The PDK used here is ASAP7 with modified .lib files: the timing, capacitance and power values were changed, while the .lef, .gds and wire RC files are unchanged. All results below are for the modified .lib, and differ from what the original PDK gives.

<file path="src/rtl/reorder_in.sv">
// ============================================================================
// Module   : reorder_in
// Purpose  : Input-side reorder buffer for the NTT datapath. Loads one
//            2^NUM_STAGES-point frame serially, then hands butterfly operand
//            pairs (addresses {0,idx} and {1,idx}) to the NTT core on request.
// Options  : REORDER_IN_BITREV_EN - when defined, coefficients are written at
//            the bit-reversed write count (bit-reversed operand order for DIT).
//            When undefined, coefficients are stored in natural order.
// Revision : 1.0 - initial release
// ============================================================================
`default_nettype none

module reorder_in #(
  parameter int NUM_STAGES = 4,
  parameter int DATA_WIDTH = 16
) (
  input  logic                  clk,
  input  logic                  reset,
  input  logic                  in_valid,
  input  logic [DATA_WIDTH-1:0] in_data,
  output logic                  in_ready,
  input  logic                  next_pair,
  input  logic                  restart,
  output logic                  pair_valid,
  output logic [DATA_WIDTH-1:0] out_top,
  output logic [DATA_WIDTH-1:0] out_bot,
  output logic [NUM_STAGES-2:0] pair_idx,
  output logic                  done
);

  localparam int N  = 1 << NUM_STAGES;
  localparam int PW = NUM_STAGES - 1;

  // Terminal counts: last write of a frame and last pair of a frame.
  localparam logic [NUM_STAGES-1:0] WR_LAST = {NUM_STAGES{1'b1}};
  localparam logic [PW-1:0]         PR_LAST = {PW{1'b1}};

  typedef enum logic [1:0] {
    S_LOAD  = 2'd0,
    S_DRAIN = 2'd1,
    S_DONE  = 2'd2
  } state_t;

  state_t                state_q,      state_d;
  logic [NUM_STAGES-1:0] wr_cnt_q,     wr_cnt_d;
  logic [PW-1:0]         pr_cnt_q,     pr_cnt_d;
  logic                  pair_valid_q, pair_valid_d;
  logic [DATA_WIDTH-1:0] out_top_q,    out_top_d;
  logic [DATA_WIDTH-1:0] out_bot_q,    out_bot_d;
  logic [PW-1:0]         pair_idx_q,   pair_idx_d;

  // Frame storage; deliberately not reset, a new frame simply overwrites it.
  logic [DATA_WIDTH-1:0] mem [N];

  logic [NUM_STAGES-1:0] wr_addr;
  logic                  wr_en;
  logic [NUM_STAGES-1:0] rd_addr_top;
  logic [NUM_STAGES-1:0] rd_addr_bot;

`ifdef REORDER_IN_BITREV_EN
  // Write address is the write count with its bit order reversed.
  for (genvar gi = 0; gi < NUM_STAGES; gi++) begin : g_bitrev
    assign wr_addr[gi] = wr_cnt_q[NUM_STAGES-1-gi];
  end
`else
  assign wr_addr = wr_cnt_q;
`endif

  // Pair read addressing is the same in both builds: top half / bottom half.
  assign rd_addr_top = {1'b0, pr_cnt_q};
  assign rd_addr_bot = {1'b1, pr_cnt_q};

  // Accepting only in LOAD; input data outside LOAD is dropped.
  assign wr_en = in_valid && (state_q == S_LOAD);

  // Status outputs are pure decodes of the registered state.
  assign in_ready   = (state_q == S_LOAD);
  assign done       = (state_q == S_DONE);
  assign pair_valid = pair_valid_q;
  assign out_top    = out_top_q;
  assign out_bot    = out_bot_q;
  assign pair_idx   = pair_idx_q;

  // Next-state, counter and output-register computation.
  always_comb begin
    state_d      = state_q;
    wr_cnt_d     = wr_cnt_q;
    pr_cnt_d     = pr_cnt_q;
    pair_valid_d = 1'b0;
    out_top_d    = out_top_q;
    out_bot_d    = out_bot_q;
    pair_idx_d   = pair_idx_q;

    case (state_q)
      S_LOAD: begin
        if (in_valid) begin
          wr_cnt_d = wr_cnt_q + 1'b1;
          if (wr_cnt_q == WR_LAST) begin
            state_d = S_DRAIN;
          end
        end
      end

      S_DRAIN: begin
        if (next_pair) begin
          out_top_d    = mem[rd_addr_top];
          out_bot_d    = mem[rd_addr_bot];
          pair_idx_d   = pr_cnt_q;
          pair_valid_d = 1'b1;
          pr_cnt_d     = pr_cnt_q + 1'b1;
          if (pr_cnt_q == PR_LAST) begin
            state_d = S_DONE;
          end
        end
      end

      S_DONE: begin
        // Both counters have already wrapped to zero on the way here.
        if (restart) begin
          state_d = S_LOAD;
        end
      end

      default: begin
        state_d = S_LOAD;
      end
    endcase
  end

  // Control and output registers with synchronous reset.
  always_ff @(posedge clk) begin
    if (reset) begin
      state_q      <= S_LOAD;
      wr_cnt_q     <= '0;
      pr_cnt_q     <= '0;
      pair_valid_q <= 1'b0;
      out_top_q    <= '0;
      out_bot_q    <= '0;
      pair_idx_q   <= '0;
    end else begin
      state_q      <= state_d;
      wr_cnt_q     <= wr_cnt_d;
      pr_cnt_q     <= pr_cnt_d;
      pair_valid_q <= pair_valid_d;
      out_top_q    <= out_top_d;
      out_bot_q    <= out_bot_d;
      pair_idx_q   <= pair_idx_d;
    end
  end

  // Frame storage write port; reset intentionally leaves contents untouched.
  always_ff @(posedge clk) begin
    if (wr_en && !reset) begin
      mem[wr_addr] <= in_data;
    end
  end

endmodule

`default_nettype wire
</file>
<file path="config.mk">
export PLATFORM = asap7
export DESIGN_NAME = reorder_in
export DESIGN_NICKNAME = d
export VERILOG_FILES = /design/src/rtl/reorder_in.sv
export SDC_FILE = /design/constraint.sdc
export NUM_CORES = 1
export LEC_CHECK = 0
export BUFFER_PORTS_ARGS = -buffer_cell BUFx2_ASAP7_75t_R
export CAP_MARGIN = 20
export CORE_ASPECT_RATIO = 0.9
export CORE_MARGIN = 1
export CORE_UTILIZATION = 55
export CORNER = WC
export DETAILED_ROUTE_END_ITERATION = 10
export GPL_ROUTABILITY_DRIVEN = 1
export GPL_TIMING_DRIVEN = 0
export PLACE_DENSITY = 0.74
export SLEW_MARGIN = 20
export SYNTH_ARGS = -nofsm -noshare
export SYNTH_HDL_FRONTEND = slang
export SYNTH_SLANG_ARGS = --single-unit
export WC_NLDM_LIB_FILES = /design/modified/asap7sc7p5t_AO_RVT_SS_nldm_211120.lib /design/modified/asap7sc7p5t_INVBUF_RVT_SS_nldm_220122.lib /design/modified/asap7sc7p5t_OA_RVT_SS_nldm_211120.lib /design/modified/asap7sc7p5t_SIMPLE_RVT_SS_nldm_211120.lib /design/modified/asap7sc7p5t_SEQ_RVT_SS_nldm_220123.lib
</file>
<file path="constraint.sdc">
# times in ps, capacitances in fF
create_clock -name clk -period 580 [get_ports clk]
set_clock_uncertainty 20 [all_clocks]
set_input_delay 145 -clock clk [delete_from_list [all_inputs] [get_ports clk]]
set_output_delay 145 -clock clk [all_outputs]
set_load 5 [all_outputs]
</file>
<file path="asap7_excerpts/config.mk">
# From asap7/config.mk (excerpt)
# The design's config.mk overrides what is set with ?=.
export DONT_USE_CELLS          = *x1p*_ASAP7* *xp*_ASAP7*
export DONT_USE_CELLS          += SDF* ICG*
export MIN_ROUTING_LAYER       ?= M2
export MIN_CLK_ROUTING_LAYER   ?= M4
export MAX_ROUTING_LAYER       ?= M7
</file>
<file path="asap7_excerpts/tech.lef">
# From asap7/lef/asap7_tech_1x_201209.lef (excerpt)
LAYER M1
  TYPE ROUTING ;
  DIRECTION VERTICAL ;
  PITCH 0.036 ;
  WIDTH 0.018 ;
END M1
LAYER M2
  TYPE ROUTING ;
  DIRECTION HORIZONTAL ;
  WIDTH 0.018 ;
  PITCH 0.045 0.036 ;
END M2
LAYER M3
  TYPE ROUTING ;
  DIRECTION VERTICAL ;
  PITCH 0.036 ;
  WIDTH 0.018 ;
END M3
LAYER M4
  TYPE ROUTING ;
  DIRECTION HORIZONTAL ;
  PITCH 0.048 ;
  WIDTH 0.024 ;
END M4
LAYER M5
  TYPE ROUTING ;
  DIRECTION VERTICAL ;
  PITCH 0.048 ;
  WIDTH 0.024 ;
END M5
LAYER M6
  TYPE ROUTING ;
  DIRECTION HORIZONTAL ;
  PITCH 0.064 ;
  WIDTH 0.032 ;
END M6
LAYER M7
  TYPE ROUTING ;
  DIRECTION VERTICAL ;
  PITCH 0.064 ;
  WIDTH 0.032 ;
  TYPE ROUTING ;
  DIRECTION VERTICAL ;
END M7
# From asap7/lef/asap7sc7p5t_28_R_1x_220121a.lef (excerpt)
SITE asap7sc7p5t
  CLASS CORE ;
  SIZE 0.054 BY 0.270 ;
END asap7sc7p5t
</file>
<file path="asap7_excerpts/setRC.tcl">
# From asap7/setRC.tcl (excerpt)
# Resistance in kohm and capacitance in fF, per um of wire. Final timing uses extracted values instead.
set_layer_rc -layer M2 -resistance 4.62311E-02 -capacitance 1.84542E-01
set_layer_rc -layer M3 -resistance 3.63251E-02 -capacitance 1.53955E-01
set_layer_rc -layer M4 -resistance 2.03083E-02 -capacitance 1.89434E-01
set_layer_rc -layer M5 -resistance 1.93005E-02 -capacitance 1.71593E-01
set_layer_rc -layer M6 -resistance 1.18619E-02 -capacitance 1.76146E-01
set_layer_rc -layer M7 -resistance 1.25311E-02 -capacitance 1.47030E-01
set_wire_rc -signal -resistance 3.23151E-02 -capacitance 1.73323E-01
set_wire_rc -clock -resistance 5.13971E-02 -capacitance 1.44549E-01
</file>
<file path="asap7_excerpts/modified/cells.lib">
/* modified .lib (not the original values) */
/* Excerpt of the modified library that the flow read. Cells: for some kinds of gate, the type with
   the most total area after synthesis of run 1. It also covers part of the worst setup path after
   synthesis of run 1. Some of that path's arcs have their delay table, with only the index points
   near the path's slews and loads. Of an arc's conditions, only those that set its delay on the
   path are kept. Further tables are examples, with their first few index points only. All files
   have the units and conditions of the first. Other cells, attributes and tables are omitted. */
/* /design/modified/asap7sc7p5t_AO_RVT_SS_nldm_211120.lib (modified) */
library (asap7sc7p5t_AO_RVT_SS_nldm_211120) {
  delay_model : table_lookup;
  capacitive_load_unit (1,ff);
  leakage_power_unit : "1pW";
  time_unit : "1ps";
  voltage_unit : "1V";
  nom_voltage : 0.63;
  lu_table_template (delay_template_7x7_x1) {
    variable_1 : input_net_transition;
    variable_2 : total_output_net_capacitance;
  }
  cell (AO21x1_ASAP7_75t_R) {
    area : 0.08748;
    leakage_power () {
      value : 1946.6;
    }
    pin (Y) {
      direction : output;
      function : "(A1 * A2) + (B)";
      timing () {
        related_pin : "A1";
        timing_sense : positive_unate;
        timing_type : combinational;
        cell_rise (delay_template_7x7_x1) {
          index_1 ("5, 10");
          index_2 ("0.72, 1.44");
          values ( \
            "24.0398, 29.1553", \
            "25.27, 30.3885" \
          );
        }
      }
    }
    pin (A1) {
      direction : input;
      capacitance : 0.421895;
      rise_capacitance : 0.421895;
      fall_capacitance : 0.415789;
    }
    pin (A2) {
      direction : input;
      capacitance : 0.433167;
      rise_capacitance : 0.432971;
      fall_capacitance : 0.433167;
    }
    pin (B) {
      direction : input;
      capacitance : 0.433896;
      rise_capacitance : 0.43078;
      fall_capacitance : 0.433896;
    }
  }
}
/* /design/modified/asap7sc7p5t_INVBUF_RVT_SS_nldm_220122.lib (modified) */
library (asap7sc7p5t_INVBUF_RVT_SS_nldm_211120) {
  lu_table_template (delay_template_7x7_x1) {
    variable_1 : input_net_transition;
    variable_2 : total_output_net_capacitance;
  }
  power_lut_template (power_template_7x7_x1) {
    variable_1 : input_transition_time;
    variable_2 : total_output_net_capacitance;
  }
  cell (BUFx2_ASAP7_75t_R) {
    area : 0.0729;
    leakage_power () {
      value : 2093.35;
    }
    pin (Y) {
      direction : output;
      function : "A";
      internal_power () {
        related_pin : "A";
        rise_power (power_template_7x7_x1) {
          index_1 ("5, 10");
          index_2 ("1.44, 2.88");
          values ( \
            "0.143781, 0.15033", \
            "0.141793, 0.148122" \
          );
        }
      }
    }
    pin (A) {
      direction : input;
      capacitance : 0.491305;
      rise_capacitance : 0.491305;
      fall_capacitance : 0.491184;
    }
  }
  cell (BUFx3_ASAP7_75t_R) {
    area : 0.08748;
    pin (Y) {
      direction : output;
      function : "A";
      timing () {
        related_pin : "A";
        timing_sense : positive_unate;
        timing_type : combinational;
        cell_rise (delay_template_7x7_x1) {
          index_1 ("10, 20");
          index_2 ("1.44, 2.88");
          values ( \
            "26.4248, 30.6724", \
            "30.6717, 34.8911" \
          );
        }
      }
    }
    pin (A) {
      direction : input;
      capacitance : 0.570076;
      rise_capacitance : 0.570026;
      fall_capacitance : 0.570076;
    }
  }
  cell (INVx1_ASAP7_75t_R) {
    area : 0.04374;
    leakage_power () {
      value : 700.086;
    }
    pin (Y) {
      direction : output;
      function : "!A";
      timing () {
        related_pin : "A";
        timing_sense : negative_unate;
        timing_type : combinational;
        cell_fall (delay_template_7x7_x1) {
          index_1 ("40, 80, 160");
          index_2 ("0.72, 1.44, 2.88");
          values ( \
            "23.8907, 31.2996, 42.4592", \
            "32.2187, 42.899, 58.557", \
            "43.599, 58.3468, 79.9229" \
          );
        }
      }
    }
    pin (A) {
      direction : input;
      capacitance : 0.439862;
      rise_capacitance : 0.439862;
      fall_capacitance : 0.439365;
    }
  }
}
/* /design/modified/asap7sc7p5t_OA_RVT_SS_nldm_211120.lib (modified) */
library (asap7sc7p5t_OA_RVT_SS_nldm_211120) {
  lu_table_template (delay_template_7x7_x1) {
    variable_1 : input_net_transition;
    variable_2 : total_output_net_capacitance;
  }
  cell (OA211x2_ASAP7_75t_R) {
    area : 0.11664;
    leakage_power () {
      value : 1773.33;
    }
    pin (Y) {
      direction : output;
      function : "(A1 * B * C) + (A2 * B * C)";
    }
    pin (A1) {
      direction : input;
      capacitance : 0.334863;
      rise_capacitance : 0.33304;
      fall_capacitance : 0.334863;
    }
    pin (A2) {
      direction : input;
      capacitance : 0.356238;
      rise_capacitance : 0.356238;
      fall_capacitance : 0.355905;
    }
    pin (B) {
      direction : input;
      capacitance : 0.270057;
      rise_capacitance : 0.270057;
      fall_capacitance : 0.266352;
    }
    pin (C) {
      direction : input;
      capacitance : 0.277615;
      rise_capacitance : 0.277615;
      fall_capacitance : 0.272519;
    }
  }
  cell (OA21x2_ASAP7_75t_R) {
    area : 0.10206;
    pin (Y) {
      direction : output;
      function : "(A1 * B) + (A2 * B)";
      timing () {
        related_pin : "B";
        timing_sense : positive_unate;
        timing_type : combinational;
        when : "(A1 * !A2)";
        cell_rise (delay_template_7x7_x1) {
          index_1 ("20, 40, 80");
          index_2 ("1.44, 2.88, 5.76");
          values ( \
            "43.3427, 50.4691, 62.9337", \
            "49.4306, 56.5528, 69.0153", \
            "59.5832, 66.913, 79.6052" \
          );
        }
      }
    }
    pin (A1) {
      direction : input;
      capacitance : 0.379624;
      rise_capacitance : 0.376165;
      fall_capacitance : 0.379624;
    }
    pin (A2) {
      direction : input;
      capacitance : 0.401764;
      rise_capacitance : 0.401764;
      fall_capacitance : 0.401187;
    }
    pin (B) {
      direction : input;
      capacitance : 0.39339;
      rise_capacitance : 0.39339;
      fall_capacitance : 0.388905;
    }
  }
}
/* /design/modified/asap7sc7p5t_SIMPLE_RVT_SS_nldm_211120.lib (modified) */
library (asap7sc7p5t_SIMPLE_RVT_SS_nldm_211120) {
  lu_table_template (delay_template_7x7_x1) {
    variable_1 : input_net_transition;
    variable_2 : total_output_net_capacitance;
  }
  power_lut_template (power_template_7x7_x1) {
    variable_1 : input_transition_time;
    variable_2 : total_output_net_capacitance;
  }
  cell (AND2x2_ASAP7_75t_R) {
    area : 0.08748;
    leakage_power () {
      value : 2168.12;
    }
    pin (Y) {
      direction : output;
      function : "(A * B)";
      timing () {
        related_pin : "A";
        timing_sense : positive_unate;
        timing_type : combinational;
        cell_rise (delay_template_7x7_x1) {
          index_1 ("5, 10, 20");
          index_2 ("1.44, 2.88, 5.76");
          values ( \
            "40.7975, 48.9779, 63.3859", \
            "42.8534, 51.0297, 65.4479", \
            "46.6302, 54.7811, 69.1947" \
          );
        }
      }
    }
    pin (A) {
      direction : input;
      capacitance : 0.393796;
      rise_capacitance : 0.393796;
      fall_capacitance : 0.384696;
    }
    pin (B) {
      direction : input;
      capacitance : 0.431541;
      rise_capacitance : 0.431101;
      fall_capacitance : 0.431541;
    }
  }
  cell (NAND2x1_ASAP7_75t_R) {
    area : 0.08748;
    leakage_power () {
      value : 815.92;
    }
    pin (Y) {
      direction : output;
      function : "(!A) + (!B)";
      timing () {
        related_pin : "B";
        timing_sense : negative_unate;
        timing_type : combinational;
        cell_rise (delay_template_7x7_x1) {
          index_1 ("20, 40, 80");
          index_2 ("0.72, 1.44");
          values ( \
            "17.548, 22.3197", \
            "23.1055, 29.3877", \
            "30.7731, 39.3122" \
          );
        }
      }
      internal_power () {
        related_pin : "B";
        rise_power (power_template_7x7_x1) {
          index_1 ("5, 10, 20");
          index_2 ("0.72, 1.44, 2.88");
          values ( \
            "0.11148, 0.114967, 0.117504", \
            "0.106902, 0.111268, 0.114292", \
            "0.103347, 0.105702, 0.11011" \
          );
        }
      }
    }
    pin (A) {
      direction : input;
      capacitance : 0.610433;
      rise_capacitance : 0.610433;
      fall_capacitance : 0.588997;
    }
    pin (B) {
      direction : input;
      capacitance : 0.610133;
      rise_capacitance : 0.610072;
      fall_capacitance : 0.610133;
    }
  }
  cell (NOR2x1_ASAP7_75t_R) {
    area : 0.08748;
    leakage_power () {
      value : 1095.55;
    }
    pin (Y) {
      direction : output;
      function : "(!A * !B)";
      timing () {
        related_pin : "A";
        timing_sense : negative_unate;
        timing_type : combinational;
        cell_rise (delay_template_7x7_x1) {
          index_1 ("5, 10");
          index_2 ("0.72, 1.44, 2.88");
          values ( \
            "14.9208, 19.8964, 29.739", \
            "16.6672, 21.6797, 31.5628" \
          );
        }
      }
    }
    pin (A) {
      direction : input;
      capacitance : 0.846185;
      rise_capacitance : 0.821783;
      fall_capacitance : 0.846185;
    }
    pin (B) {
      direction : input;
      capacitance : 0.860089;
      rise_capacitance : 0.860089;
      fall_capacitance : 0.858538;
    }
  }
  cell (OR3x1_ASAP7_75t_R) {
    area : 0.08748;
    pin (Y) {
      direction : output;
      function : "(A) + (B) + (C)";
      timing () {
        related_pin : "C";
        timing_sense : positive_unate;
        timing_type : combinational;
        cell_fall (delay_template_7x7_x1) {
          index_1 ("80, 160, 320");
          index_2 ("0.72, 1.44, 2.88");
          values ( \
            "97.7578, 107.785, 123.914", \
            "111.922, 122.639, 139.592", \
            "132.971, 144.471, 162.502" \
          );
        }
      }
    }
    pin (A) {
      direction : input;
      capacitance : 0.477786;
      rise_capacitance : 0.477786;
      fall_capacitance : 0.477142;
    }
    pin (B) {
      direction : input;
      capacitance : 0.444486;
      rise_capacitance : 0.438749;
      fall_capacitance : 0.444486;
    }
    pin (C) {
      direction : input;
      capacitance : 0.444939;
      rise_capacitance : 0.437166;
      fall_capacitance : 0.444939;
    }
  }
  cell (OR4x1_ASAP7_75t_R) {
    area : 0.10206;
    leakage_power () {
      value : 1074.27;
    }
    pin (Y) {
      direction : output;
      function : "(A) + (B) + (C) + (D)";
    }
    pin (A) {
      direction : input;
      capacitance : 0.48197;
      rise_capacitance : 0.48197;
      fall_capacitance : 0.479518;
    }
    pin (B) {
      direction : input;
      capacitance : 0.443596;
      rise_capacitance : 0.438028;
      fall_capacitance : 0.443596;
    }
    pin (C) {
      direction : input;
      capacitance : 0.440092;
      rise_capacitance : 0.433214;
      fall_capacitance : 0.440092;
    }
    pin (D) {
      direction : input;
      capacitance : 0.456703;
      rise_capacitance : 0.448303;
      fall_capacitance : 0.456703;
    }
  }
  cell (XNOR2x2_ASAP7_75t_R) {
    area : 0.16038;
    leakage_power () {
      value : 3607.96;
    }
    pin (Y) {
      direction : output;
      function : "(A * B) + (!A * !B)";
      timing () {
        related_pin : "A";
        timing_sense : positive_unate;
        timing_type : combinational;
        when : "B";
        cell_rise (delay_template_7x7_x1) {
          index_1 ("5, 10, 20");
          index_2 ("1.44, 2.88");
          values ( \
            "46.083, 54.5877", \
            "47.9955, 56.5032", \
            "51.7649, 60.2569" \
          );
        }
      }
    }
    pin (A) {
      direction : input;
      capacitance : 0.911213;
      rise_capacitance : 0.910391;
      fall_capacitance : 0.911213;
    }
    pin (B) {
      direction : input;
      capacitance : 0.867379;
      rise_capacitance : 0.867379;
      fall_capacitance : 0.781384;
    }
  }
}
/* /design/modified/asap7sc7p5t_SEQ_RVT_SS_nldm_220123.lib (modified) */
library (asap7sc7p5t_SEQ_RVT_SS_nldm_220123) {
  lu_table_template (delay_template_7x7) {
    variable_1 : input_net_transition;
    variable_2 : total_output_net_capacitance;
  }
  power_lut_template (passive_power_template_7x1) {
    variable_1 : input_transition_time;
  }
  cell (DFFHQNx1_ASAP7_75t_R) {
    area : 0.2916;
    leakage_power () {
      value : 3337.13;
    }
    pin (QN) {
      direction : output;
      function : "IQN";
      timing () {
        related_pin : "CLK";
        timing_sense : non_unate;
        timing_type : rising_edge;
        cell_rise (delay_template_7x7) {
          index_1 ("5, 10");
          index_2 ("2.88, 5.76, 11.52");
          values ( \
            "105.075, 129.986, 174.825", \
            "107.208, 132.115, 176.958" \
          );
        }
      }
    }
    pin (CLK) {
      direction : input;
      capacitance : 0.424306;
      rise_capacitance : 0.424239;
      fall_capacitance : 0.424306;
      internal_power () {
        when : "(!D * !QN)";
        fall_power (passive_power_template_7x1) {
          index_1 ("5, 10, 20");
          values ( \
            "0.537049, 0.534547, 0.529671" \
          );
        }
      }
    }
    pin (D) {
      direction : input;
      capacitance : 0.49849;
      rise_capacitance : 0.49849;
      fall_capacitance : 0.492724;
    }
    ff (IQN,IQNN) {
      clocked_on : "CLK";
      next_state : "!D";
    }
  }
}
</file>
Results with the modified .lib:
Word-level counts from Yosys, hierarchy flattened
Memories as Yosys holds them, arrays and structs flattened. A register that Yosys moved wholly into a read port is not among the register bits.
Index checks and enable logic that the tools add are counted.
{"block": "op_classes", "add_sub_neg": 2, "eq_ne": 9, "mux": 9, "n_bitwise": 1, "n_reduce_logical": 8}
{"operator": "2-to-1 mux 2 bit", "count": 5}
{"operator": "inequality test 2 bit, second input constant", "count": 4}
{"operator": "case mux 2 bit (3 select lines)", "count": 1}
{"operator": "AND reduction 5 bit", "count": 1}
{"operator": "adder 4 x 1 -> 4 bit, second input constant", "count": 1}
{"operator": "== test 4 bit, second input constant", "count": 1}
{"operator": "AND reduction 2 bit", "count": 2}
{"operator": "adder 3 x 1 -> 3 bit, second input constant", "count": 1}
{"operator": "== test 3 bit, second input constant", "count": 1}
{"operator": "2-to-1 mux 1 bit", "count": 3}
{"operator": "== test 2 x 1 -> 1 bit, second input constant", "count": 1}
{"operator": "== test 2 bit, second input constant", "count": 1}
{"operator": "logical AND 1 bit", "count": 2}
{"operator": "zero test 2 bit", "count": 1}
{"operator": "inequality test 2 x 1 -> 1 bit, second input constant", "count": 1}
{"operator": "OR reduction 2 bit", "count": 1}
{"operator": "zero test 1 bit", "count": 1}
{"operator": "NOT 1 bit", "count": 1}
{"block": "word_totals", "reg_bits": 13, "mem_bits_rw": 256, "input_bits": 21, "memories": 1}
{"name": "mem", "depth": 16, "word_bits": 16, "rd": 2, "rd_clocked_by_memory_dff": 2, "write_ports": 1, "line": "53", "source": "logic [DATA_WIDTH-1:0] mem [N];"}

Logic depth before layout (Yosys ltp)
Gate-level depths: netlist of run 1.
{"block": "depth", "ltp_word": 5, "ltp_mapped": 8, "depth_no_buf": 5}

Worst setup path before layout of run 1
No wires, ideal clock.
{"block": "synth_timing", "path_kind": "reg2reg", "from": "register state_q[1]", "to": "memory mem[10][10]", "setup_ps": 32.6, "t_arrival_ps": 589.4, "required_time_ps": 527.4, "slack_ps": -62.0, "path_stages_with_launch": 8, "cell_sequence": "DFFHQNx1 INVx1 OR5x1 OR3x1 BUFx3 NAND2x1 OA21x2 BUFx3"}
{"block": "synth_between", "elab_chain_cells": 5}
{"element": "start, declared", "line": "44", "source": "state_t state_q, state_d;"}
{"element": "start signal, assigned", "line": "141", "source": "state_q <= state_d;"}
{"element": "zero test 2 bit", "line": "74", "source": "assign wr_en = in_valid && (state_q == S_LOAD);"}
{"element": "logical AND 1 bit", "line": "74"}
{"element": "logical AND 1 bit", "line": "153", "source": "if (wr_en && !reset) begin"}
{"element": "2-to-1 mux 1 bit", "line": "153"}
{"element": "2-to-1 mux 1 bit (implied by the code)", "line": "154", "source": "mem[wr_addr] <= in_data;"}
{"element": "end, declared", "line": "53"}
Every way passes these cells.

Final worst setup path of run 1
{"block": "layout_timing", "from": "register state_q[1]", "to": "memory mem[7][2]"}
Same word-level chain as after synthesis.

Use of the excerpt's cells after synthesis of run 1
{"cell": "DFFHQNx1", "count": 301, "area_um2": 87.772}
{"cell": "BUFx2", "count": 377, "area_um2": 27.483}
{"cell": "NAND2x1", "count": 216, "area_um2": 18.896}
{"cell": "AO21x1", "count": 177, "area_um2": 15.484}
{"cell": "OA211x2", "count": 131, "area_um2": 15.280}
{"cell": "NOR2x1", "count": 166, "area_um2": 14.522}
{"cell": "OA21x2", "count": 99, "area_um2": 10.104}
{"cell": "INVx1", "count": 174, "area_um2": 7.611}
{"cell": "OR4x1", "count": 34, "area_um2": 3.470}
{"cell": "BUFx3", "count": 33, "area_um2": 2.887}
{"cell": "AND2x2", "count": 11, "area_um2": 0.962}
{"cell": "OR3x1", "count": 7, "area_um2": 0.612}
{"cell": "XNOR2x2", "count": 3, "area_um2": 0.481}
{"cell": "types not in the excerpt (9)", "count": 53, "area_um2": 6.474}
{"cell": "all cells", "count": 1782, "area_um2": 212.037}

Cell delays on the worst setup path before layout of run 1
No wires, ideal clock.
{"block": "synth_path_start", "path_kind": "reg2reg", "launch_clock_arrival_ps": 0.0}
{"cell": "DFFHQNx1", "pins": "CLK to QN", "edges": "rise to rise", "in_slew_ps": 0.0, "load_cap_fF": 3.60, "arc_delay_ps": 109.2, "t_out_ps": 109.2}
{"cell": "INVx1", "pins": "A to Y", "edges": "rise to fall", "in_slew_ps": 80.7, "load_cap_fF": 2.56, "arc_delay_ps": 55.2, "t_out_ps": 164.4}
{"cell": "OR5x1", "pins": "A to Y", "edges": "fall to fall", "in_slew_ps": 59.0, "load_cap_fF": 2.79, "arc_delay_ps": 152.6, "t_out_ps": 317.0}
{"cell": "OR3x1", "pins": "C to Y", "edges": "fall to fall", "in_slew_ps": 84.4, "load_cap_fF": 2.85, "arc_delay_ps": 124.4, "t_out_ps": 441.4}
{"cell": "BUFx3", "pins": "A to Y", "edges": "fall to fall", "in_slew_ps": 71.4, "load_cap_fF": 6.10, "arc_delay_ps": 62.7, "t_out_ps": 504.1}
{"cell": "NAND2x1", "pins": "B to Y", "edges": "fall to rise", "in_slew_ps": 33.2, "load_cap_fF": 0.39, "arc_delay_ps": 18.6, "t_out_ps": 522.7}
{"cell": "OA21x2", "pins": "B to Y", "edges": "rise to rise", "in_slew_ps": 23.8, "load_cap_fF": 0.57, "arc_delay_ps": 40.2, "t_out_ps": 562.9}
{"cell": "BUFx3", "pins": "A to Y", "edges": "rise to rise", "in_slew_ps": 16.7, "load_cap_fF": 0.50, "arc_delay_ps": 26.5, "t_out_ps": 589.4}
{"block": "synth_capture", "t_arrival_ps": 589.4, "required_time_ps": 527.4, "slack_ps": -62.0}

Results with the modified .lib:
==> results of run 1 <==
## critical path, cell delays in order (launching register included)
cell	delay, ps
DFFHQNx1_ASAP7_75t_R	100
INVx2_ASAP7_75t_R	31
OR5x1_ASAP7_75t_R	157
OR3x2_ASAP7_75t_R	154
BUFx6f_ASAP7_75t_R	60
NAND2x2_ASAP7_75t_R	20
OA21x2_ASAP7_75t_R	40
## power by group through the flow
stage | clock network [mW] | registers, mW | logic [mW]
6_report | 0.331 | 0.696 | 0.167
3_5_place_dp | 0 | 0.716 | 0.164
4_1_cts | 0.330 | 0.696 | 0.166
3_3_place_gp | 0 | 0.715 | 0.162
5_1_grt | 0.346 | 0.698 | 0.176
2_1_floorplan | 0 | 0.712 | 0.144
## synthesized netlist by cell type (10+ instances only)
library cell / count
BUFx2_ASAP7_75t_R: 377
DFFHQNx1_ASAP7_75t_R: 301
NAND2x1_ASAP7_75t_R: 216
AO21x1_ASAP7_75t_R: 177
INVx1_ASAP7_75t_R: 174
NOR2x1_ASAP7_75t_R: 166
OA211x2_ASAP7_75t_R: 131
OA21x2_ASAP7_75t_R: 99
OR4x1_ASAP7_75t_R: 34
BUFx3_ASAP7_75t_R: 33
AO22x1_ASAP7_75t_R: 32
AND2x2_ASAP7_75t_R: 11
AND3x1_ASAP7_75t_R: 10
## logic make-up after synthesis
kind of cell / Yosys count / synth area share (%)
buffers and inverters: 584 / 17.91
AND/OR/NAND/NOR: 452 / 19.05
AO/OA/AOI/OAI: 442 / 21.42
flip-flops: 301 / 41.39
XOR/XNOR: 3 / 0.2269
## worst max path at each step
| stage | to | slack (ps) | depth (start not counted) |
|---|---|---|---|
| 5_1_grt | mem[7][7]$_DFFE_PP_ | -42 | 6 |
| 4_1_cts | mem[14][9]$_DFFE_PP_ | -34 | 6 |
| 6_report | mem[7][2]$_DFFE_PP_ | -36 | 6 |
| 3_3_place_gp | mem[14][10]$_DFFE_PP_ | -155 | 8 |
| 2_1_floorplan | mem[10][5]$_DFFE_PP_ | -60 | 7 |
| 3_5_place_dp | mem[14][13]$_DFFE_PP_ | -163 | 8 |
## what timing repair did
action	in CTS	in global routing
setup endpoints to repair	236	212
pin swaps	21	7
hold buffers	1	0
resized for setup	107	51
gates cloned	6	1
hold endpoints to repair	1	0
setup buffers	12	2
## layout make-up
cell class	instances	area share (%)
plain buffers	362	12.31
clock buffers	37	2.643
clock inverters	19	0.4100
inverters	174	3.305
multi-input cells	897	38.72
flip-flops and latches	301	37.97
well taps	136	1.716
repair buffers	80	2.914
## flip-flops by register name, indices dropped and copies added (netlist names)
signal and cells:
pair_valid 1, state_q 2, wr_addr 4, pair_idx 3, out_bot 16, mem 256
pr_cnt_q 3, out_top 16
## layer usage
metal	share of wire, %	vias up	track usage, %
M2	38	8109	35.15
M6	0	0	0
M5	2.1	2	2.395
M1	-	5626	-
M3	44	1207	24.27
M7	0	-	0
M4	17	124	4.048
## metrics by stage
step / std cells / setup TNS, ps
2_1_floorplan: 1782 / -2430
4_1_cts: 2003 / -1101
6_report: 2006 / -1234
3_3_place_gp: 1976 / -19906
3_5_place_dp: 1976 / -20841
5_1_grt: 2006 / -2278
==> results.txt, run 1 <==
The flow ran to the end, but the final reports show violations. The checks that failed: setup timing. In the final layout, flip-flops and latches occupy 87.77 µm². STA classifies the critical path endpoint as a flip-flop. The total die area is 468.1 µm². The sequential fraction of the synthesis area is 41.39%.

The share of power burned in registers is 58.3%. 59 I/O pins were placed. Setup violations remaining at the end of the flow were counted as 75. The root buffer cell is BUFx4_ASAP7_75t_R. The setup slack of the most critical reg-to-reg path came out at -36 ps. The arrival time at the worst endpoint came out at 728 ps. The required time of the critical path is 692 ps. The total DRC errors in the routed layout came out at 0. The count of final max-slew check failures is 0. The tightest hold path in the finished design has a slack of 18.01 ps. The largest total area in the synthesized netlist belongs to DFFHQNx1_ASAP7_75t_R. Net switching is 20.78% of the power. The routed design uses 878 µm of M4 wire.

The HPWL after detailed placement is 3.736 mm. The destination of the worst hold path is pr_cnt_q[0]$_SDFFE_PP0P_. The clock tree synthesis step divided the H-tree into 2 levels. The number of hold violations in the final report came out at 0. Across all setup checks in the final design, the least slack found is -35.99 ps. Setup repair after global routing could not meet its margin everywhere. Across the run, the number of max-cap violations was 0. The number of warnings issued by yosys is 1.

In the synthesized netlist the async set-or-reset flop fraction comes to 0%. The mean instance size in the synthesized netlist is 0.1190 µm². The horizontal die dimension is 22.70 µm. The detailed-routing iteration count for the pre-antenna-repair pass came out at 4. The M2 routed wirelength after detailed routing is 1.987 mm. The first-iteration detailed-routing DRC count is 314. The final wirelength came out at 5.283 mm. The min-delay analysis places its worst path in the category in -> reg. The number of CTS-inserted buffers came out at 37.

The power after layout is 1.194 mW. Summing all placed instances gives a cell area of 220.4 µm². The kind of launch point of the worst setup path is a flip-flop.

The count of buffers added on input and output ports is 58. The length in cells of the worst reg-to-reg path came out at 6. The detailed-routed wire length on M3 came out at 2.303 mm. The startpoint identified for the worst register-to-register timing path is state_q[1]$_SDFFE_PP0P_. After detailed routing, the average wire length per cell comes to 2.634 µm. The library cell used most frequently in the layout, excluding fill and tap cells, is BUFx2_ASAP7_75t_R. The clock network accounts for 27.7% of the total power. The multi-input combinational cell area is 89.51 µm². After clock tree synthesis, the clock-pin slew on the worst setup and hold paths is 25 ps.

The worst hold path begins at reset. TritonCTS built the clock tree. In the layout the commonest cells are BUFx2_ASAP7_75t_R, DFFHQNx1_ASAP7_75t_R, INVx1_ASAP7_75t_R. The combinational share of power is 14.0%. The worst max-slew margin expressed relative to the limit is 58.23%. The count of state elements after synthesis came out at 301. The post-route fraction of the period consumed by the critical path is 106.2%. The number of nets in the synthesized netlist is 1803. The slew at the pin closest to its max-slew limit is 133.7 ps. The share of layout cells above drive strength 1 came out at 41.98%. The number of different library cells in the post-synthesis netlist came out at 22.

The post-layout minimum cycle time came out at 616.0 ps. The post-route antenna net violation count came out at 0. For this run, the leading register cell type out of synthesis is DFFHQNx1_ASAP7_75t_R.

The final layout contains 1874 nets. Along the worst hold path, the cell count comes to 3. Yosys attributes the largest share of cell area to DFFHQNx1_ASAP7_75t_R, BUFx2_ASAP7_75t_R, NAND2x1_ASAP7_75t_R, AO21x1_ASAP7_75t_R, OA211x2_ASAP7_75t_R.

The maximum achievable frequency is 1623 MHz. The clock latency reported for the late side of the worst-skew pair is 160 ps. In this run the worst path has a maximum fanout of 6. The via count of the first global-routing pass came out at 12894. The worst voltage drop across the vdd grid is 0.002108 V. With fillers left out, the area of the finished cells amounts to 231.1 µm². The share of the synthesized area in the top cell type came out at 41.39%. The total congestion overflow after global routing came out at 0.

The repair_antennas step left the layout with diodes totalling 0. The core occupancy in the finished layout is 61.03%. The initial standard-cell utilization of the core is 55.99%. In this run the core area contains 68 standard-cell rows. The floorplan die height is 20.63 µm.

The maximum number of pins on one net before global-route repair is 12. The area inside the core boundary is 378.7 µm². The critical path is of the reg -> reg type.

Dividing total power by cell area gives a power density of 5165 mW/mm². The power spent charging and discharging nets is 0.2481 mW. Across all layers, the routed design uses 15068 vias. The static leakage is 3321 nW. The worst register-to-register path ends at mem[7][2]$_DFFE_PP_.

The instance count of the mapped netlist came out at 1782. Tracing the worst setup path back leads to its startpoint at state_q[1]$_SDFFE_PP0P_. The area growth from synthesis to layout is 9.008%. The worst setup slack before clock tree synthesis came out at -162.9 ps. The final weighted congestion in routability-driven placement came out at 0.6240. Global routing used 13.39% of the available tracks. The mapped netlist covers 212.0 µm². The wire length of the first global-routing pass is 7.603 mm. Dividing the detail-routed via count by the number of cells gives 7.511. The internal power of the cells came out at 0.9425 mW.

The clock drives 301 sinks. The maximum clock path buffer count is 3. The number of filler instances in the final layout is 2066.
(Power assumes the default switching activity.)
==> inputs of run 2 (changes only) <==
CORE_UTILIZATION = 40   (was 55)
PLACE_DENSITY = 0.57   (was 0.74)
RECOVER_POWER = 50   (was default)
Results with the modified .lib:
==> results.txt, run 2 (synthesis results as in run 1) <==
The final reports fail on setup timing. The via count normalized by instance count came out at 7.538 (+0.35%). The worst setup slack before clock tree synthesis came to -171.2 ps (-8.293 ps).

The M4 track demand over resource in global routing is 2.276% (-1.8 points). The top-level port count was 59 (unchanged). The number of filler instances in the final layout came to 2682 (+30%). The area inside the core boundary was 522.5 µm² (+38%). The post-layout minimum cycle time is 631.9 ps (+15.92 ps).

The area growth from synthesis to layout is 10.66%. The internal power of the cells came out at 0.9767 mW (+3.6%). The count of H-tree levels built during CTS came to 1 (-1).

By instance count, the cell type seen most on the critical path is NAND2x2_ASAP7_75t_R. The final number of setup-violating endpoints is 161 (+110%). The via count of the first global-routing pass is 12495 (-3.1%). The total power per unit cell area came out at 5292 mW/mm² (+2.5%). The number of hold violations in the final report came to 0 (unchanged). The count of standard-cell rows came to 80 (+18%). For this design, the slowest cell found on the critical path is OR3x2_ASAP7_75t_R. The detailed placement HPWL came out at 4.037 mm (+8.1%). The quantity of I/O buffers inserted on ports came out at 58 (unchanged).

The core occupancy in the finished layout came out at 44.90% (-16 points). The share of layout cells above drive strength 1 is 41.86% (-0.12 points). The setup TNS was -3148 ps (-1914 ps).

The M2 demand-to-capacity share in global routing is 29.59% (-5.6 points). The final weighted congestion in routability-driven placement is 0.5929 (-5.0%). The worst setup path is captured at a flip-flop. The number of flip-flops in the largest register is 256 (unchanged). Clock tree synthesis selected as its root buffer the cell BUFx8_ASAP7_75t_R. The M3 demand-to-capacity share in global routing is 18.73% (-5.5 points). The detailed-routing iteration count for the pre-antenna-repair pass came out at 4 (unchanged). The worst voltage drop across the vdd grid is 0.002460 V (+17%). The combinational share of power came out at 13.9% (about the same). The total congestion overflow after global routing is 0 (unchanged). The register ranked first by flip-flop count is mem.

The peak fanout along the critical path is 7 (+1). The slew at the pin closest to its max-slew limit came to 130.2 ps (-3.506 ps). The share of power burned in registers came out at 56.0% (-2.3 points). TritonCTS built the clock tree. The top cell types in the final layout, fill and taps aside, are BUFx2_ASAP7_75t_R, DFFHQNx1_ASAP7_75t_R, AO21x1_ASAP7_75t_R.

The arrival time at the worst endpoint is 727 ps (about the same). STA classifies the critical path startpoint as a flip-flop. The setup slack after layout came out at -51.91 ps (-15.92 ps). The number of placed cells counting well taps was 2000 (+1.2%). The routed via count is 15091 (+0.15%). The final net count came to 1854 (-1.1%). The total DRC errors in the routed layout was 0 (unchanged). The clock transition at the register clock pins on the worst setup and hold paths after CTS came to 26 ps (about the same). The fraction of power spent switching nets is 21.07% (+0.29 points). The post-layout instance area is 234.6 µm² (+1.5%). The first-iteration detailed-routing DRC count came out at 340 (+8.3%). The number of max-capacitance violations reported is 0 (unchanged).

The count of final max-slew check failures is 0 (unchanged). The initial standard-cell utilization of the core came out at 40.58% (-15 points). The total die area came out at 626.3 µm² (+34%).

The signal on the critical path passes through NAND2x2 > OR5x1 > OR3x2 > BUFx6f > NAND2x2 > OA21x2. In this run the worst hold path is classified as in -> reg. The post-layout instance count excluding filler cells is 2002 (-0.20%). Setup repair after global routing could not meet its margin everywhere. The post-route fraction of the period consumed by the critical path came out at 108.9% (+2.7 points). The critical path's largest stage delay is 160 ps (+3 ps). The maximum number of pins on one net before global-route repair was 24 (+12). The category of the most critical setup path is reg -> reg. The final wirelength came out at 5.767 mm (+9.2%). The power spent charging and discharging nets is 0.2616 mW (+5.5%). The wire length of the first global-routing pass is 8.026 mm (+5.6%). The post-route antenna net violation count came out at 0 (unchanged). The kind of cell adding the most delay to the critical path is simple AND/OR/NAND/NOR gates.

The most utilized layer in the global route result is M2. The hold buffer count at cts came out at 0 (-1). The maximum clock path buffer count came to 3 (unchanged). The required time of the critical path was 675 ps (-17 ps). The standard cell area after detailed placement is 221.1 µm² (+0.32%). The worst max-slew margin expressed relative to the limit came out at 59.32% (+1.1 points). The horizontal die dimension came out at 26.27 µm (+16%). The power after layout is 1.242 mW (+4.0%). The wire length per cell is 2.881 µm (+9.4%). The number of buffers and inverters on the critical path came out at 1 (-1).

The global router's overall resource usage came out at 10.69% (-2.7 points). The clock latency reported for the late side of the worst-skew pair came to 146 ps (-15 ps). The floorplan die height was 23.84 µm (+16%).

The total number of clock tree sinks is 301 (unchanged). The antenna diode count came to 0 (unchanged). The run finished, with violations left. The number of CTS-inserted buffers came out at 19 (-49%). The library cell used most frequently in the layout, excluding fill and tap cells, is BUFx2_ASAP7_75t_R.

The static leakage is 3473 nW (+4.6%). The worst hold-check slack came out at 8.604 ps (-9.402 ps). The maximum achievable frequency came out at 1583 MHz (-2.5%). The part of the power in the clock network came out at 30.1% (+2.4 points).
## run 2: what timing repair did
item                                    in CTS  in global routing
gates resized for setup                    167                 60
pin swaps                                   34                 74
setup buffers                               18                  8
endpoints found under the setup margin     282                258
gates cloned                                 6                 10
hold endpoints to repair                     0                  0
## run 2: cell type report
| class | instances | area, µm² | area share [%] |
|---|---|---|---|
| Inverter | 174 | 7.640 | 3.256 |
| Sequential cell | 301 | 87.77 | 37.41 |
| Clock buffer | 21 | 6.532 | 2.784 |
| Clock inverter | 9 | 1.152 | 0.4909 |
| Timing Repair Buffer | 99 | 8.821 | 3.759 |
| Buffer | 341 | 28.18 | 12.01 |
| Tap cell | 160 | 4.666 | 1.988 |
| Multi-Input combinational cell | 897 | 89.87 | 38.30 |
## run 2: per-layer routing
| layer | part of all wire (%) | routed length [µm] |
|---|---|---|
| M5 | 2.4 | 140 |
| M2 | 45 | 2608 |
| M4 | 11 | 614 |
| M6 | 0 | 0 |
| M7 | 0.069 | 4 |
| M3 | 42 | 2400 |
## run 2: final timing paths
check	start	slack [ps]	cells past startpoint	endpoint
max	state_q[0]$_SDFFE_PP0P_	-52	6	mem[10][3]$_DFFE_PP_
min	reset	9	2	pr_cnt_q[0]$_SDFFE_PP0P_
max reg2reg	state_q[0]$_SDFFE_PP0P_	-52	6	mem[10][3]$_DFFE_PP_
min reg2reg	mem[10][3]$_DFFE_PP_	90	2	mem[10][3]$_DFFE_PP_
## run 2: power groups by stage
stage | clock network, mW | logic, mW | registers (mW)
after floorplan | 0 | 0.144 | 0.712
after global placement | 0 | 0.168 | 0.715
after global routing | 0.391 | 0.183 | 0.698
after detailed placement | 0 | 0.168 | 0.716
final | 0.374 | 0.173 | 0.696
after CTS | 0.376 | 0.171 | 0.696
## run 2: worst register-to-register path, stage delays in order, from the launching register on
cell	delay, ps
DFFHQNx1_ASAP7_75t_R	121
NAND2x2_ASAP7_75t_R	25
OR5x1_ASAP7_75t_R	149
OR3x2_ASAP7_75t_R	160
BUFx6f_ASAP7_75t_R	65
NAND2x2_ASAP7_75t_R	21
OA21x2_ASAP7_75t_R	40
